### src/rtl/siso_frame_ctrl_pkg.sv
// Shared types and helpers for the siso_frame_ctrl serial sequencer.
package siso_frame_ctrl_pkg;

  typedef enum logic [1:0] {
    IDLE   = 2'd0,
    SHIFT  = 2'd1,
    PARITY = 2'd2,
    GAP    = 2'd3
  } state_t;

  localparam int WIDTH_DEFAULT = 8;

  // Counter wide enough to hold values 0..width
  function automatic int cnt_width(input int width);
    return $clog2(width + 1);
  endfunction

endpackage

### src/rtl/siso_shift_core.sv
// Full-duplex shift datapath: LSB-first transmit register and MSB-in receive register.
module siso_shift_core
  import siso_frame_ctrl_pkg::*;
#(
  parameter int WIDTH = WIDTH_DEFAULT
) (
  input  logic             clk,
  input  logic             reset_n,
  input  logic             load,
  input  logic             shift_en,
  input  logic [WIDTH-1:0] din,
  input  logic             sdi,
  output logic             sdo,
  output logic [WIDTH-1:0] rx_word
);

  logic [WIDTH-1:0] tx_reg;

  // Zeros fill the TX register behind the data, so sdo idles low once a frame is out
  always_ff @(posedge clk or negedge reset_n) begin
    if (!reset_n) begin
      tx_reg  <= '0;
      rx_word <= '0;
    end else if (load) begin
      tx_reg <= din;
    end else if (shift_en) begin
      tx_reg  <= {1'b0, tx_reg[WIDTH-1:1]};
      rx_word <= {sdi, rx_word[WIDTH-1:1]};
    end
  end

  assign sdo = tx_reg[0];

endmodule

### src/rtl/siso_frame_ctrl.sv
// Parallel-to-serial frame sequencer with full-duplex receive.
// Optional even-parity bit enabled by defining SISO_FRAME_CTRL_PARITY_EN.
module siso_frame_ctrl
  import siso_frame_ctrl_pkg::*;
#(
  parameter int WIDTH      = WIDTH_DEFAULT,
  parameter int GAP_CYCLES = 1
) (
  input  logic             clk,
  input  logic             reset_n,
  input  logic [WIDTH-1:0] din,
  input  logic             din_valid,
  output logic             din_ready,
  output logic             sdo,
  output logic             frame,
  output logic             busy,
  input  logic             sdi,
  output logic [WIDTH-1:0] dout,
  output logic             dout_valid,
  output logic             done
`ifdef SISO_FRAME_CTRL_PARITY_EN
  ,
  output logic             parity_err
`endif
);

`ifdef SISO_FRAME_CTRL_PARITY_EN
  localparam int CORE_W = WIDTH + 1;
`else
  localparam int CORE_W = WIDTH;
`endif
  localparam int CNT_MAX = (WIDTH > GAP_CYCLES) ? WIDTH : GAP_CYCLES;
  localparam int CNT_W   = cnt_width(CNT_MAX);
  localparam logic [CNT_W-1:0] LAST_BIT = CNT_W'(WIDTH - 1);
  localparam logic [CNT_W-1:0] LAST_GAP = CNT_W'((GAP_CYCLES > 0) ? GAP_CYCLES - 1 : 0);
  localparam state_t AFTER_FRAME = (GAP_CYCLES == 0) ? IDLE : GAP;

  state_t            state, next_state;
  logic [CNT_W-1:0]  cnt, cnt_next;
  logic              load, shift_en, frame_end, done_pend;
  logic [CORE_W-1:0] core_din, rx_word;

  // The parity bit rides in the TX register just above the data bits
`ifdef SISO_FRAME_CTRL_PARITY_EN
  assign core_din = {^din, din};
`else
  assign core_din = din;
`endif

  siso_shift_core #(
    .WIDTH(CORE_W)
  ) u_core (
    .clk      (clk),
    .reset_n  (reset_n),
    .load     (load),
    .shift_en (shift_en),
    .din      (core_din),
    .sdi      (sdi),
    .sdo      (sdo),
    .rx_word  (rx_word)
  );

  always_comb begin
    next_state = state;
    cnt_next   = cnt;
    load       = 1'b0;
    shift_en   = 1'b0;
    frame_end  = 1'b0;
    case (state)
      IDLE: begin
        if (din_valid && din_ready) begin
          load       = 1'b1;
          cnt_next   = '0;
          next_state = SHIFT;
        end
      end
      SHIFT: begin
        shift_en = 1'b1;
        cnt_next = cnt + CNT_W'(1);
        if (cnt == LAST_BIT) begin
          cnt_next = '0;
`ifdef SISO_FRAME_CTRL_PARITY_EN
          next_state = PARITY;
`else
          next_state = AFTER_FRAME;
          frame_end  = 1'b1;
`endif
        end
      end
`ifdef SISO_FRAME_CTRL_PARITY_EN
      PARITY: begin
        shift_en   = 1'b1;
        frame_end  = 1'b1;
        next_state = AFTER_FRAME;
      end
`endif
      GAP: begin
        cnt_next = cnt + CNT_W'(1);
        if (cnt == LAST_GAP) begin
          cnt_next   = '0;
          next_state = IDLE;
        end
      end
      default: next_state = IDLE;
    endcase
  end

  // Status outputs are registered from next_state so they line up with the state register
  always_ff @(posedge clk or negedge reset_n) begin
    if (!reset_n) begin
      state      <= IDLE;
      cnt        <= '0;
      frame      <= 1'b0;
      busy       <= 1'b0;
      din_ready  <= 1'b0;
      done_pend  <= 1'b0;
      done       <= 1'b0;
      dout_valid <= 1'b0;
      dout       <= '0;
`ifdef SISO_FRAME_CTRL_PARITY_EN
      parity_err <= 1'b0;
`endif
    end else begin
      state      <= next_state;
      cnt        <= cnt_next;
      frame      <= (next_state == SHIFT) || (next_state == PARITY);
      busy       <= (next_state != IDLE);
      din_ready  <= (next_state == IDLE);
      done_pend  <= frame_end;
      done       <= done_pend;
      dout_valid <= done_pend;
      if (done_pend) begin
        dout <= rx_word[WIDTH-1:0];
`ifdef SISO_FRAME_CTRL_PARITY_EN
        parity_err <= ^rx_word;
`endif
      end
    end
  end

endmodule

### config.mk
export PLATFORM = asap7
export DESIGN_NAME = siso_frame_ctrl
export DESIGN_NICKNAME = d
export VERILOG_FILES = /design/src/rtl/siso_frame_ctrl_pkg.sv /design/src/rtl/siso_shift_core.sv /design/src/rtl/siso_frame_ctrl.sv
export SDC_FILE = /design/constraint.sdc
export NUM_CORES = 1
export LEC_CHECK = 0
export BUFFER_PORTS_ARGS = -buffer_cell BUFx4_ASAP7_75t_R
export CORE_UTILIZATION = 55
export CORNER = BC
export DETAILED_ROUTE_END_ITERATION = 10
export GPL_TIMING_DRIVEN = 0
export PLACE_DENSITY = 0.88
export SYNTH_ARGS = -nofsm -noshare
export SYNTH_HDL_FRONTEND = slang
export SYNTH_SLANG_ARGS = --single-unit
### constraint.sdc
# times in ps, capacitances in fF
create_clock -name clk -period 195 [get_ports clk]
set_clock_uncertainty 20 [all_clocks]
set_input_delay 19.5 -clock clk [delete_from_list [all_inputs] [get_ports clk]]
set_output_delay 19.5 -clock clk [all_outputs]
set_load 5 [all_outputs]
=== Word-level counts from Yosys, hierarchy flattened ===
Index checks and enable logic that the tools add are counted.

* Reduce and logical (&&, ||, !) cells: 10
* Multiplexer cells: 15
* Add/subtract/negate cells: 1
* Shift-type cells: 0
* Multipliers: 0
* Magnitude comparators: 0
* Div/mod/pow operators: 0
* Bitwise operators: 1
* Equality and inequality tests: 6

{| class="wikitable"
|+ Operators by type and width
! kind !! number
|-
| 2-to-1 mux 8 bit || 2
|-
| 2-to-1 mux 4 bit || 3
|-
| one-hot mux 4 bit (3 select lines) || 1
|-
| 2-to-1 mux 2 bit || 3
|-
| one-hot mux 2 bit (3 select lines) || 1
|-
| 2-to-1 mux 1 bit || 5
|-
| adder 4 x 1 -> 4 bit (second input constant) || 1
|-
| == test 2 x 1 -> 1 bit (second input constant) || 2
|-
| == test 2 bit (second input constant) || 2
|-
| == test 4 x 3 -> 1 bit (second input constant) || 1
|-
| zero test 2 bit || 2
|-
| zero test 4 bit || 1
|-
| AND reduction 2 bit || 2
|-
| nonzero test 2 bit || 2
|-
| nonzero test 3 bit || 1
|-
| != test 2 bit (second input constant) || 1
|-
| logical AND 1 bit || 1
|-
| logical OR 1 bit || 1
|-
| inverter 1 bit || 1
|}

* Register bits: 35
* Bits in latches: 0
* Memory bits (writable): 0
* ROM bits: 0
* Output and inout port bits: 14
* Word-level logic and storage cells: 43
* Memories kept: 0

=== Logic depth before layout (Yosys ltp) ===
Gate-level depths: netlist (run 1).

* Depth in word-level cells: 5
* Depth in mapped cells: 5
* Gate-level depth less buffers: 4

=== Cells and area by module ===
Synthesis (run 1) repeated with hierarchy kept, for this count alone.

* Cells, all modules: 165
* Area total of the unflattened synthesis: 24.319 µm²

{| class="wikitable"
|+ Modules (own cells, without submodules)
! module !! sequential area each (µm²) !! times used !! area each (µm²) !! cells each
|-
| siso_frame_ctrl || 6.823 || 1 || 12.947 || 88
|-
| siso_shift_core || 6.065 || 1 || 11.372 || 77
|}

=== Least setup slack after synthesis (run 1) ===
OpenSTA, ideal clock, no wires.

* Path kind: reg2reg
* From: reg busy (netlist name)
* To: reg u_core.tx_reg[6]
* Setup slack: 35.6 ps
* Period minus slack after synthesis: 159.4 ps
* Arrival: 124.7 ps
* Required time: 160.3 ps
* Cell stages (with the launch flop): 5
* Cells stage by stage: DFFASRHQNx1 > INVx1 > BUFx4f > AO22x1 > AO22x2

{| class="wikitable"
|+ RTL lines
! element !! RTL line !! text
|-
| end signal: assignment || siso_shift_core.sv:25 || <nowiki>tx_reg <= din;</nowiki>
|-
| end signal: assignment || siso_shift_core.sv:27 || <nowiki>tx_reg <= {1'b0, tx_reg[WIDTH-1:1]};</nowiki>
|-
| end: declaration || siso_shift_core.sv:17 || <nowiki>logic [WIDTH-1:0] tx_reg;</nowiki>
|}

=== Worst setup path in the final report (run 1) ===
* From: reg busy
* To: out busy

{| class="wikitable"
|+ RTL lines
! element !! RTL line !! text
|-
| start: declaration || siso_frame_ctrl.sv:16 || <nowiki>output logic busy,</nowiki>
|-
| start signal: assignment || siso_frame_ctrl.sv:127 || <nowiki>busy <= (next_state != IDLE);</nowiki>
|}

No word-level cell between the ends.

==> results.rst, run 1 <==
.. list-table::
   :header-rows: 1

   * - Metric
     - Value
   * - Pin count of the biggest net entering global routing
     - 35
   * - WL final
     - 416 microns
   * - Library cell occupying the most area in the post-synthesis netlist
     - DFFASRHQNx1_ASAP7_75t_R
   * - Arrival time at the worst endpoint
     - 149 ps
   * - Fmax
     - 5290 MHz
   * - Unrepaired setup endpoints after global routing
     - false
   * - CTS tree
     - done
   * - Number of nets in the final layout
     - 239
   * - Worst setup SP type
     - flip-flop
   * - Global-route wire length before repair
     - 684 microns
   * - H-tree depth reported by CTS
     - 2
   * - Worst slack at placement
     - 30.8 ps
   * - Clock sinks
     - 34
   * - Number of I/O port buffers
     - 25
   * - Number of instances in the synthesized netlist
     - 147
   * - Remaining design rule violation count
     - 0
   * - Signed area change from the synthesized netlist to the final layout
     - 31.9%
   * - Max-slew violation count
     - 0
   * - Total inserted antenna cells
     - 0
   * - Final worst-path cycle share
     - 96.9%
   * - Floorplan core area
     - 39.9 sq um
   * - Power density cells
     - 38600 nW/um^2
   * - Die Span Y
     - 8.47 microns
   * - Total overflow reported by the global router
     - 0
   * - GRT Overall Usage
     - 7.89%
   * - Master cell of the clock root buffer
     - BUFx2_ASAP7_75t_R
   * - Hold violation total from the final report
     - 0
   * - Vias
     - 1659
   * - Path type of the worst min-delay path
     - in -> async
   * - Number of detailed-route iterations in the first pass
     - 2
   * - Fraction of layout instances using a drive strength above 1
     - 33.8%
   * - IR Drop Worst-Case VDD
     - 9.76 mV
   * - Vias per inst
     - 6.05
   * - Worst endpoint required time
     - 156 ps
   * - Minimum period implied by the final worst setup slack
     - 189 ps
   * - TritonCTS Buffers
     - 5
   * - Floorplan die width
     - 8.47 microns
   * - Placement row count
     - 23
   * - Average wire per standard cell
     - 1.52 microns
   * - End-of-flow core utilization
     - 76.1%
   * - Worst relative slew slack
     - 64.8%
   * - Top Ports
     - 26
   * - Average cell area after synthesis
     - 0.157 sq um
   * - Cell types occupying the most area after synthesis
     - DFFASRHQNx1_ASAP7_75t_R, AO22x1_ASAP7_75t_R, INVx1_ASAP7_75t_R
   * - Worst-case hold slack
     - 2.51 ps
   * - WS Path Type
     - reg -> out
   * - Crit Path Max Fanout
     - 10
   * - Clock Tree Buf Depth
     - 2
   * - Antenna violation net count after detailed routing
     - 0
   * - Final setup violation count
     - 0
   * - Clock-pin slew on the worst setup and hold paths
     - 22 ps
   * - Most frequently used flop master after synthesis
     - DFFASRHQNx1_ASAP7_75t_R
   * - Setup TNS
     - 0 ps
   * - Weighted congestion at the end of routability-driven global placement
     - 0.504
   * - Post-synthesis cell type count
     - 29
   * - Measured slew at the worst slew-check pin
     - 112 ps
   * - Leakage component of the power
     - 14.9 nW
   * - DP Wirelength
     - 292 microns
   * - Number of cells in the finished layout apart from fillers
     - 274
   * - Number of synthesized register bits
     - 34
   * - Via count of the first global-routing pass
     - 1582
   * - Max capacitance violation total
     - 0
   * - Post-placement cell area
     - 28.4 sq um
   * - Sequential element share of the synthesized area
     - 56.0%
   * - Synthesized cell area
     - 23.0 sq um
   * - Element type at the critical path end
     - output port
   * - Synthesis warning total
     - 1
   * - Starting density of the core
     - 57.7%
   * - Area share of the largest cell type after synthesis
     - 56.0%
   * - Area of the die
     - 71.7 sq um
   * - Status
     - finished clean
   * - Final Instance Area
     - 30.4 sq um
   * - Overall power after layout
     - 1.17 mW
   * - Post-synthesis async set-or-reset flop share
     - 100%
   * - Setup ws final
     - 6.09 ps
   * - Post-Place Cells
     - 251
   * - Violation count after the first detailed-routing iteration
     - 23
   * - Worst-Skew Late Latency
     - 37 ps
[cell type report]
type	instances	area (sq um)
Clock buffer	8	0.889
Tie cell	34	1.49
Tap cell	46	1.34
Buffer	7	0.729
Timing Repair Buffer	40	3.66
Inverter	33	1.50
Multi-Input combinational cell	72	7.87
Fill cell	170	9.54
Sequential cell	34	12.9
[placed cells by master, fill, tap and decap left out, types with 2 or more instances in the layout]
cell type	instances
AO32x1_ASAP7_75t_R	2
AO22x1_ASAP7_75t_R	13
AO221x1_ASAP7_75t_R	2
BUFx6f_ASAP7_75t_R	2
AOI21x1_ASAP7_75t_R	4
BUFx3_ASAP7_75t_R	3
AND3x1_ASAP7_75t_R	7
AND2x2_ASAP7_75t_R	2
INVx1_ASAP7_75t_R	30
BUFx2_ASAP7_75t_R	21
OA21x2_ASAP7_75t_R	12
AO21x1_ASAP7_75t_R	6
DFFASRHQNx1_ASAP7_75t_R	34
INVx2_ASAP7_75t_R	2
NAND2x1_ASAP7_75t_R	10
BUFx8_ASAP7_75t_R	3
OR3x1_ASAP7_75t_R	4
BUFx4_ASAP7_75t_R	25
TIEHIx1_ASAP7_75t_R	34
[logic make-up after synthesis]
group / after synthesis / synth area share (%)
compound gates: 43 / 22.3
simple gates: 29 / 11.9
flops: 34 / 56.0
buf+inv: 40 / 9.63
other cells: 1 / 0.190
[what timing repair did]
action,CTS,global route
endpoints found under the hold margin,43,1
endpoints found under the setup margin,1,1
gates resized for setup,1,0
hold buffers,13,1
setup buffers,0,1
[worst max-delay path: stages (launching register included)]
cell	delay (ps)
DFFASRHQNx1_ASAP7_75t_R	48
INVx2_ASAP7_75t_R	18
BUFx4f_ASAP7_75t_R	21
BUFx4_ASAP7_75t_R	23
[routing by layer]
| metal | global-route usage, % | routed length, microns | vias up |
|---|---|---|---|
| M1 | - | - | 610 |
| M2 | 14.9 | 126 | 891 |
| M3 | 17.5 | 221 | 133 |
| M4 | 2.70 | 44 | 25 |
| M5 | 3.47 | 24 | 0 |
| M6 | 0 | 0 | 0 |
| M7 | 0 | 0 | - |
[synth_stat cells (4+ instances only)]
cell type / n
INVx1_ASAP7_75t_R: 31
OA21x2_ASAP7_75t_R: 12
AOI21x1_ASAP7_75t_R: 4
AO22x1_ASAP7_75t_R: 13
AO21x1_ASAP7_75t_R: 6
NAND2x1_ASAP7_75t_R: 10
OR3x1_ASAP7_75t_R: 4
AND3x1_ASAP7_75t_R: 7
DFFASRHQNx1_ASAP7_75t_R: 34
[final timing paths]
check / start / end / slack [ps] / cells after the start
max in group asynchronous: reset_n / u_core.tx_reg[7]$_DFFE_PN0P_ / 124 / 3
worst max register to register: busy$_DFF_PN0_ / u_core.tx_reg[5]$_DFFE_PN0P_ / 18 / 5
min in group clk: din[1] / u_core.tx_reg[1]$_DFFE_PN0P_ / 3 / 4
worst max-delay path: busy$_DFF_PN0_ / busy / 6 / 3
worst min register to register: u_core.rx_word[0]$_DFFE_PN0P_ / u_core.rx_word[0]$_DFFE_PN0P_ / 21 / 1
worst min-delay path: reset_n / dout[4]$_DFFE_PN0P_ / 3 / 3
[report_power, final]
group	switching [mW]	leakage, nW	internal, mW
logic	0.281	10.3	0.270
clock network	0.0829	0.674	0.103
registers	0.0688	3.89	0.367
total	0.433	14.9	0.741
No activity file was read; power rests on OpenSTA's default activity.
==> inputs of run 2 (changes only) <==
--- a/config.mk
+++ b/config.mk
@@ -6,10 +6,10 @@
 export NUM_CORES = 1
 export LEC_CHECK = 0
 export BUFFER_PORTS_ARGS = -buffer_cell BUFx4_ASAP7_75t_R
+export CORE_MARGIN = 2.5
 export CORE_UTILIZATION = 55
 export CORNER = BC
 export DETAILED_ROUTE_END_ITERATION = 10
-export GPL_TIMING_DRIVEN = 0
 export PLACE_DENSITY = 0.88
 export SYNTH_ARGS = -nofsm -noshare
 export SYNTH_HDL_FRONTEND = slang
==> constraint.sdc (replaced) <==
# times in ps, capacitances in fF
create_clock -name clk -period 195 [get_ports clk]
set_clock_uncertainty 20 [all_clocks]
set_input_delay 19.5 -clock clk [delete_from_list [all_inputs] [get_ports clk]]
set_output_delay 19.5 -clock clk [all_outputs]
set_load 10 [all_outputs]
==> run 2 against run 1 <==
  * Power increased by 4.9%
  * Sequential share of layout area increased by 0.49 points
  * Worst hold slack lost 0.22 ps
  * Maximum frequency increased by 5.8%
  * Largest power group unchanged
  * Worst setup slack improved by 10 ps
  * Die area rose by 83%
  * Register-to-register slack improved by 4 ps
==> results.rst, run 2 (synthesis results as in run 1) <==
.. list-table::
   :header-rows: 1

   * - Metric
     - Value
   * - Status
     - finished clean
   * - Master cell of the clock root buffer
     - BUFx2_ASAP7_75t_R
   * - Final setup violation count
     - 0
   * - Worst endpoint required time
     - 156 ps
   * - Total overflow reported by the global router
     - 0
   * - Cell family with the largest share of critical-path delay
     - buffers and inverters
   * - Violation count after the first detailed-routing iteration
     - 70
   * - Via count of the first global-routing pass
     - 1513
   * - Number of I/O port buffers
     - 25
   * - Floorplan die width
     - 11.5 microns
   * - Minimum period implied by the final worst setup slack
     - 179 ps
   * - Unrepaired setup endpoints after global routing
     - false
   * - Worst setup SP type
     - flip-flop
   * - Clock Tree Buf Depth
     - 2
   * - Element type at the critical path end
     - output port
   * - Cell-by-cell trace of the critical path
     - INVx2 -> BUFx3 -> BUFx4
   * - Leakage component of the power
     - 14.5 nW
   * - DP Wirelength
     - 324 microns
   * - Power density cells
     - 41000 nW/um^2
   * - Slowest cell delay on critical path
     - 48 ps
   * - WL final
     - 417 microns
   * - Placement row count
     - 23
   * - Most frequent cells in the layout
     - DFFASRHQNx1_ASAP7_75t_R, TIEHIx1_ASAP7_75t_R, INVx1_ASAP7_75t_R
   * - Die Span Y
     - 11.5 microns
   * - Arrival time at the worst endpoint
     - 139 ps
   * - Hold violation total from the final report
     - 0
   * - Clock-pin slew on the worst setup and hold paths
     - 22 ps
   * - Vias per inst
     - 5.74
   * - Setup ws final
     - 16.4 ps
   * - Remaining design rule violation count
     - 0
   * - Worst slack at placement
     - 28.0 ps
   * - Crit Path Max Fanout
     - 8
   * - Number of nets in the final layout
     - 237
   * - WS Path Type
     - reg -> out
   * - H-tree depth reported by CTS
     - 2
   * - Area of the die
     - 132 sq um
   * - Top Ports
     - 26
   * - Vias
     - 1561
   * - Global-route wire length before repair
     - 700 microns
   * - Worst relative slew slack
     - 66.2%
   * - Number of detailed-route iterations in the first pass
     - 4
   * - Floorplan core area
     - 39.9 sq um
   * - Total inserted antenna cells
     - 0
   * - Antenna violation net count after detailed routing
     - 0
   * - Setup TNS
     - 0 ps
   * - GRT Overall Usage
     - 4.04%
   * - Path type of the worst min-delay path
     - in -> reg
   * - Final worst-path cycle share
     - 91.6%
   * - Max-slew violation count
     - 0
   * - Worst-case hold slack
     - 2.30 ps
   * - Buffer and inverter count on the worst path
     - 3
   * - Max capacitance violation total
     - 0
   * - Signed area change from the synthesized netlist to the final layout
     - 30.4%
   * - Pin count of the biggest net entering global routing
     - 35
   * - Clock sinks
     - 34
   * - Starting density of the core
     - 57.7%
   * - Measured slew at the worst slew-check pin
     - 108 ps
   * - Fmax
     - 5600 MHz
   * - Slowest-stage cell, CP
     - DFFASRHQNx1_ASAP7_75t_R
   * - Weighted congestion at the end of routability-driven global placement
     - 0.525
   * - TritonCTS Buffers
     - 5
   * - Fraction of layout instances using a drive strength above 1
     - 33.2%
   * - Worst-Skew Late Latency
     - 37 ps
   * - Average wire per standard cell
     - 1.53 microns
   * - IR Drop Worst-Case VDD
     - 10.2 mV
   * - CTS tree
     - done
-- run 2: cell types whose count changed in the layout (fill, tap and decap cells not counted) --
cell,change
BUFx3_ASAP7_75t_R,+2
BUFx6f_ASAP7_75t_R,-2
BUFx8_ASAP7_75t_R,-2
BUFx12_ASAP7_75t_R,+1
BUFx4f_ASAP7_75t_R,-1
-- run 2: timing repair --
action	CTS	global route
endpoints found under the setup margin	1	0
hold buffers	15	0
setup buffers	1	0
resized for setup	1	0
endpoints found under the hold margin	44	0
-- run 2: area by class of cell --
class / instances / area, sq um
sequential: 34 / 12.9
fill: 182 / 9.89
multi-input combinational: 72 / 7.87
timing repair buffer: 45 / 4.08
inverter: 33 / 1.50
tie: 34 / 1.49
tap: 46 / 1.34
clock buffer: 8 / 0.846
-- run 2: stage by stage --
step | utilization (%) | std cells | power [mW] | cell area, sq um
finish | 75.2 | 272 | 1.23 | 30.0
global route | 75.2 | 272 | 1.27 | 30.0
CTS | 75.2 | 272 | 1.24 | 30.0
detailed placement | 70.1 | 248 | 1.05 | 28.0
global placement | 70.1 | 248 | 1.04 | 28.0
floorplan | - | 180 | 0.933 | 24.5
-- run 2: report_power, final --
group	internal [mW]	total, mW	switching (mW)	leakage (nW)
clock	0.0984	0.183	0.0850	0.641
combinational	0.260	0.607	0.347	9.95
sequential	0.367	0.441	0.0736	3.89
-- run 2: path summary, 6_finish.rpt --
path	start	end	slack, ps	cells after the start
max in group asynchronous	reset_n	cnt[3]$_DFFE_PN0P_	125	3
min in group asynchronous	reset_n	dout[7]$_DFFE_PN0P_	4	3
hold / removal	din[0]	u_core.tx_reg[0]$_DFFE_PN0P_	2	4
hold reg to reg	u_core.rx_word[0]$_DFFE_PN0P_	u_core.rx_word[0]$_DFFE_PN0P_	21	1
setup / recovery	busy$_DFF_PN0_	busy	16	3
setup reg to reg	busy$_DFF_PN0_	u_core.tx_reg[7]$_DFFE_PN0P_	22	5
-- run 2: layer usage --
layer	GRT usage, %	wire [microns]	share of wire, %
M7	0	0	0
M6	0	0	0
M3	8.01	209	50
M5	1.89	21	5.0
M2	7.93	147	35
M4	1.88	39	9.4
-- run 2: tightest hold or removal path: stages --
cell and delay (ps):
BUFx2_ASAP7_75t_R 10, BUFx4_ASAP7_75t_R 17, AO22x1_ASAP7_75t_R 13, AO22x1_ASAP7_75t_R 14
==> inputs of run 3 (changes only) <==
--- a/config.mk
+++ b/config.mk
@@ -7,10 +7,12 @@
 export LEC_CHECK = 0
 export BUFFER_PORTS_ARGS = -buffer_cell BUFx4_ASAP7_75t_R
 export CORE_MARGIN = 2.5
-export CORE_UTILIZATION = 55
+export CORE_UTILIZATION = 60
 export CORNER = BC
 export DETAILED_ROUTE_END_ITERATION = 10
-export PLACE_DENSITY = 0.88
+export PLACE_DENSITY = 0.94
 export SYNTH_ARGS = -nofsm -noshare
 export SYNTH_HDL_FRONTEND = slang
+export SYNTH_HIERARCHICAL = 1
+export SYNTH_MINIMUM_KEEP_SIZE = 0
 export SYNTH_SLANG_ARGS = --single-unit
==> constraint.sdc (replaced) <==
# times in ps, capacitances in fF
create_clock -name clk -period 212 [get_ports clk]
set_clock_uncertainty 20 [all_clocks]
set_input_delay 21.2 -clock clk [delete_from_list [all_inputs] [get_ports clk]]
set_output_delay 21.2 -clock clk [all_outputs]
set_load 10 [all_outputs]
==> run 3 against run 2 <==
  * Combinational power is 29% higher
  * Highest routed layer unchanged
  * Largest cell class unchanged
  * Design area is 2.3% higher
  * Sequential power is 8.4% higher
==> results.rst, run 3 <==
.. list-table::
   :header-rows: 1

   * - Metric
     - Value
   * - Power share of the combinational group
     - 54.5%
   * - Dominant cell by count in the synthesized netlist
     - DFFASRHQNx1_ASAP7_75t_R
   * - Unrepaired setup endpoints after global routing
     - false
   * - Post-placement cell area
     - 28.5 sq um
   * - Synthesis warning total
     - 33
   * - End-of-flow core utilization
     - 81.9%
   * - Via count of the first global-routing pass
     - 1465
   * - Final Instance Area
     - 30.7 sq um
   * - CTS tree
     - done
   * - Worst endpoint required time
     - 226 ps
   * - H-tree depth reported by CTS
     - 2
   * - Master cell of the clock root buffer
     - BUFx2_ASAP7_75t_R
   * - Max-slew violation count
     - 0
   * - Final worst-path cycle share
     - 93.4%
   * - Cell family with the largest share of critical-path delay
     - flip-flops
   * - Vias per inst
     - 5.62
   * - Number of I/O port buffers
     - 25
   * - Most frequent cells in the layout
     - DFFASRHQNx1_ASAP7_75t_R, TIEHIx1_ASAP7_75t_R, INVx1_ASAP7_75t_R
   * - Library cell occupying the most area in the post-synthesis netlist
     - DFFASRHQNx1_ASAP7_75t_R
   * - Cell types occupying the most area after synthesis
     - DFFASRHQNx1_ASAP7_75t_R, AO21x1_ASAP7_75t_R, INVx1_ASAP7_75t_R
   * - Sequential element share of the synthesized area
     - 53.0%
   * - Worst setup SP type
     - flip-flop
   * - Signed area change from the synthesized netlist to the final layout
     - 26.3%
   * - Length of routed M3 wiring
     - 205 microns
   * - Buffer and inverter count on the worst path
     - 1
   * - Synthesized cell area
     - 24.3 sq um
   * - Pin count of the biggest net entering global routing
     - 35
   * - M4 wirelength from detailed routing
     - 58 microns
   * - Element type at the critical path end
     - flip-flop
   * - Path type of the worst min-delay path
     - in -> reg
   * - Slowest-stage cell, CP
     - DFFASRHQNx1_ASAP7_75t_R
   * - Remaining design rule violation count
     - 0
   * - Weighted congestion at the end of routability-driven global placement
     - 0.486
   * - Fraction of layout instances using a drive strength above 1
     - 40.7%
   * - Die Span Y
     - 11.4 microns
   * - Clock sinks
     - 34
   * - Status
     - finished clean
   * - Clock Tree Buf Depth
     - 2
   * - DP Wirelength
     - 313 microns
   * - Leading cell types by count after synthesis
     - DFFASRHQNx1_ASAP7_75t_R, INVx1_ASAP7_75t_R, AO21x1_ASAP7_75t_R
   * - Post-CTS resize count
     - 0
   * - Worst relative slew slack
     - 66.7%
   * - Arrival time at the worst endpoint
     - 212 ps
   * - Sw Pwr
     - 564 uW
   * - Floorplan die width
     - 11.4 microns
   * - Floorplan core area
     - 37.5 sq um
   * - Number of instances in the synthesized netlist
     - 165
   * - TritonCTS Buffers
     - 5
   * - Clock network fraction of total power
     - 12.1%
   * - Hold violation total from the final report
     - 0
   * - Average wire per standard cell
     - 1.48 microns
   * - Vias
     - 1602
   * - Total overflow reported by the global router
     - 0
   * - Placement row count
     - 22
   * - Fill cell total of the finished layout
     - 171
   * - Violation count after the first detailed-routing iteration
     - 22
   * - Overall power after layout
     - 1.43 mW
   * - Worst-Skew Late Latency
     - 38 ps
   * - Setup TNS
     - 0 ps
   * - Global-route wire length before repair
     - 677 microns
   * - Top Ports
     - 26
   * - Leakage component of the power
     - 14.5 nW
   * - Cell-by-cell trace of the critical path
     - NAND2x1 -> NOR2x1 -> AND2x2 -> INVx3 -> OA211x2 -> AO21x2
   * - Most frequently used flop master after synthesis
     - DFFASRHQNx1_ASAP7_75t_R
   * - Total inserted antenna cells
     - 0
   * - WL final
     - 422 microns
   * - Area share of the largest cell type after synthesis
     - 53.0%
   * - Slowest cell delay on critical path
     - 56 ps
   * - WS Path Type
     - reg -> reg
   * - Post-synthesis async set-or-reset flop share
     - 100%
   * - Minimum period implied by the final worst setup slack
     - 198 ps
   * - Number of synthesized register bits
     - 34
   * - Clock-pin slew on the worst setup and hold paths
     - 22 ps
   * - Post-synthesis cell type count
     - 30
   * - Number of detailed-route iterations in the first pass
     - 3
   * - Area of the die
     - 129 sq um
   * - Int Pwr
     - 866 uW
   * - Starting density of the core
     - 64.8%
   * - Max capacitance violation total
     - 0
   * - Antenna violation net count after detailed routing
     - 0
   * - Switching fraction of total power
     - 39.5%
   * - GRT Overall Usage
     - 4.13%
   * - Sequential Power Share
     - 33.4%
   * - Sum of routed wire segments on M2
     - 145 microns
   * - Fmax
     - 5050 MHz
   * - Average cell area after synthesis
     - 0.147 sq um
   * - IR Drop Worst-Case VDD
     - 13.7 mV
   * - Measured slew at the worst slew-check pin
     - 106 ps
   * - Crit Path Max Fanout
     - 18
   * - Power density cells
     - 46600 nW/um^2
   * - Final setup violation count
     - 0
   * - Number of nets in the final layout
     - 253
run 3: changes by cell type in the layout (fill, tap and decap cells not counted), sizes merged, moves of 2 or more:
cell,before,now
AND4,0,3
OA21,12,9
AND2,3,12
OR2,1,3
OAI21,0,3
AND3,8,2
AO21,6,25
OR3,4,2
AO221,2,0
OA211,0,9
AO22,14,0
AOI21,4,1
run 3: metal layers:
layer	GRT usage [%]	share of wire, %	vias up
M5	1.49	2.8	0
M7	0	0	-
M4	2.73	14	13
M3	7.79	49	103
M2	8.30	34	843
M6	0	0	0
M1	-	-	643
run 3: cell families (layout without fill, tap and decap cells):
| family | count (synthesis) | in the layout | share of synthesized area [%] |
|---|---|---|---|
| AO/OA/AOI/OAI | 50 | 50 | 21.0 |
| buffers and inverters | 43 | 87 | 11.6 |
| other | 2 | 34 | 0.360 |
| flip-flops | 34 | 34 | 53.0 |
| XOR/XNOR | 1 | 1 | 0.659 |
| AND/OR/NAND/NOR | 35 | 35 | 13.4 |
run 3: final timing paths:
check	start	to	slack, ps	depth (start not counted)
setup reg to reg	state[1]$_DFF_PN0_	u_core/tx_reg[4]$_DFFE_PN0P_	14	6
hold / removal	sdi	u_core/rx_word[7]$_DFFE_PN0P_	1	4
min in group asynchronous	reset_n	dout[0]$_DFFE_PN0P_	4	3
setup / recovery	state[1]$_DFF_PN0_	u_core/tx_reg[4]$_DFFE_PN0P_	14	6
hold reg to reg	cnt[3]$_DFFE_PN0P_	done_pend$_DFF_PN0_	27	1
max in group asynchronous	reset_n	cnt[0]$_DFFE_PN0P_	142	3
run 3: through the flow:
| step | cells | worst slack, ps | hold WS, ps |
|---|---|---|---|
| after global placement | 259 | 24.2 | 13.2 |
| after detailed placement | 259 | 20.9 | 13.4 |
| after CTS | 285 | 17.1 | 0.686 |
| final | 285 | 13.9 | 1.03 |
| after global routing | 285 | 8.96 | 0.931 |
| after floorplan | 197 | 5.02 | -15.7 |
run 3: timing repair:
action                                 in CTS  in global routing
endpoints found under the hold margin      43                  0
setup buffers                               0                  0
hold buffers                               19                  0
run 3: worst min-delay path, cell delays in order:
cell                delay, ps
BUFx2_ASAP7_75t_R          10
BUFx4_ASAP7_75t_R          17
AND3x1_ASAP7_75t_R         12
AO21x1_ASAP7_75t_R         12
run 3: power groups by stage:
| stage | clock network [mW] | logic (mW) | registers, mW |
|---|---|---|---|
| 6_report | 0.173 | 0.780 | 0.478 |
| 5_1_grt | 0.181 | 0.809 | 0.484 |
| 4_1_cts | 0.174 | 0.783 | 0.478 |
| 3_5_place_dp | 0 | 0.773 | 0.486 |
| 3_3_place_gp | 0 | 0.766 | 0.482 |
| 2_1_floorplan | 0 | 0.727 | 0.460 |
run 3: area by class of cell:
type / instances / area [sq um] / share of cell area [%]
sequential: 34 / 12.9 / 42.0
multi-input combinational: 86 / 8.53 / 27.8
timing repair buffer: 47 / 4.20 / 13.7
inverter: 33 / 1.50 / 4.89
tie: 34 / 1.49 / 4.84
tap: 44 / 1.28 / 4.18
clock buffer: 7 / 0.831 / 2.71
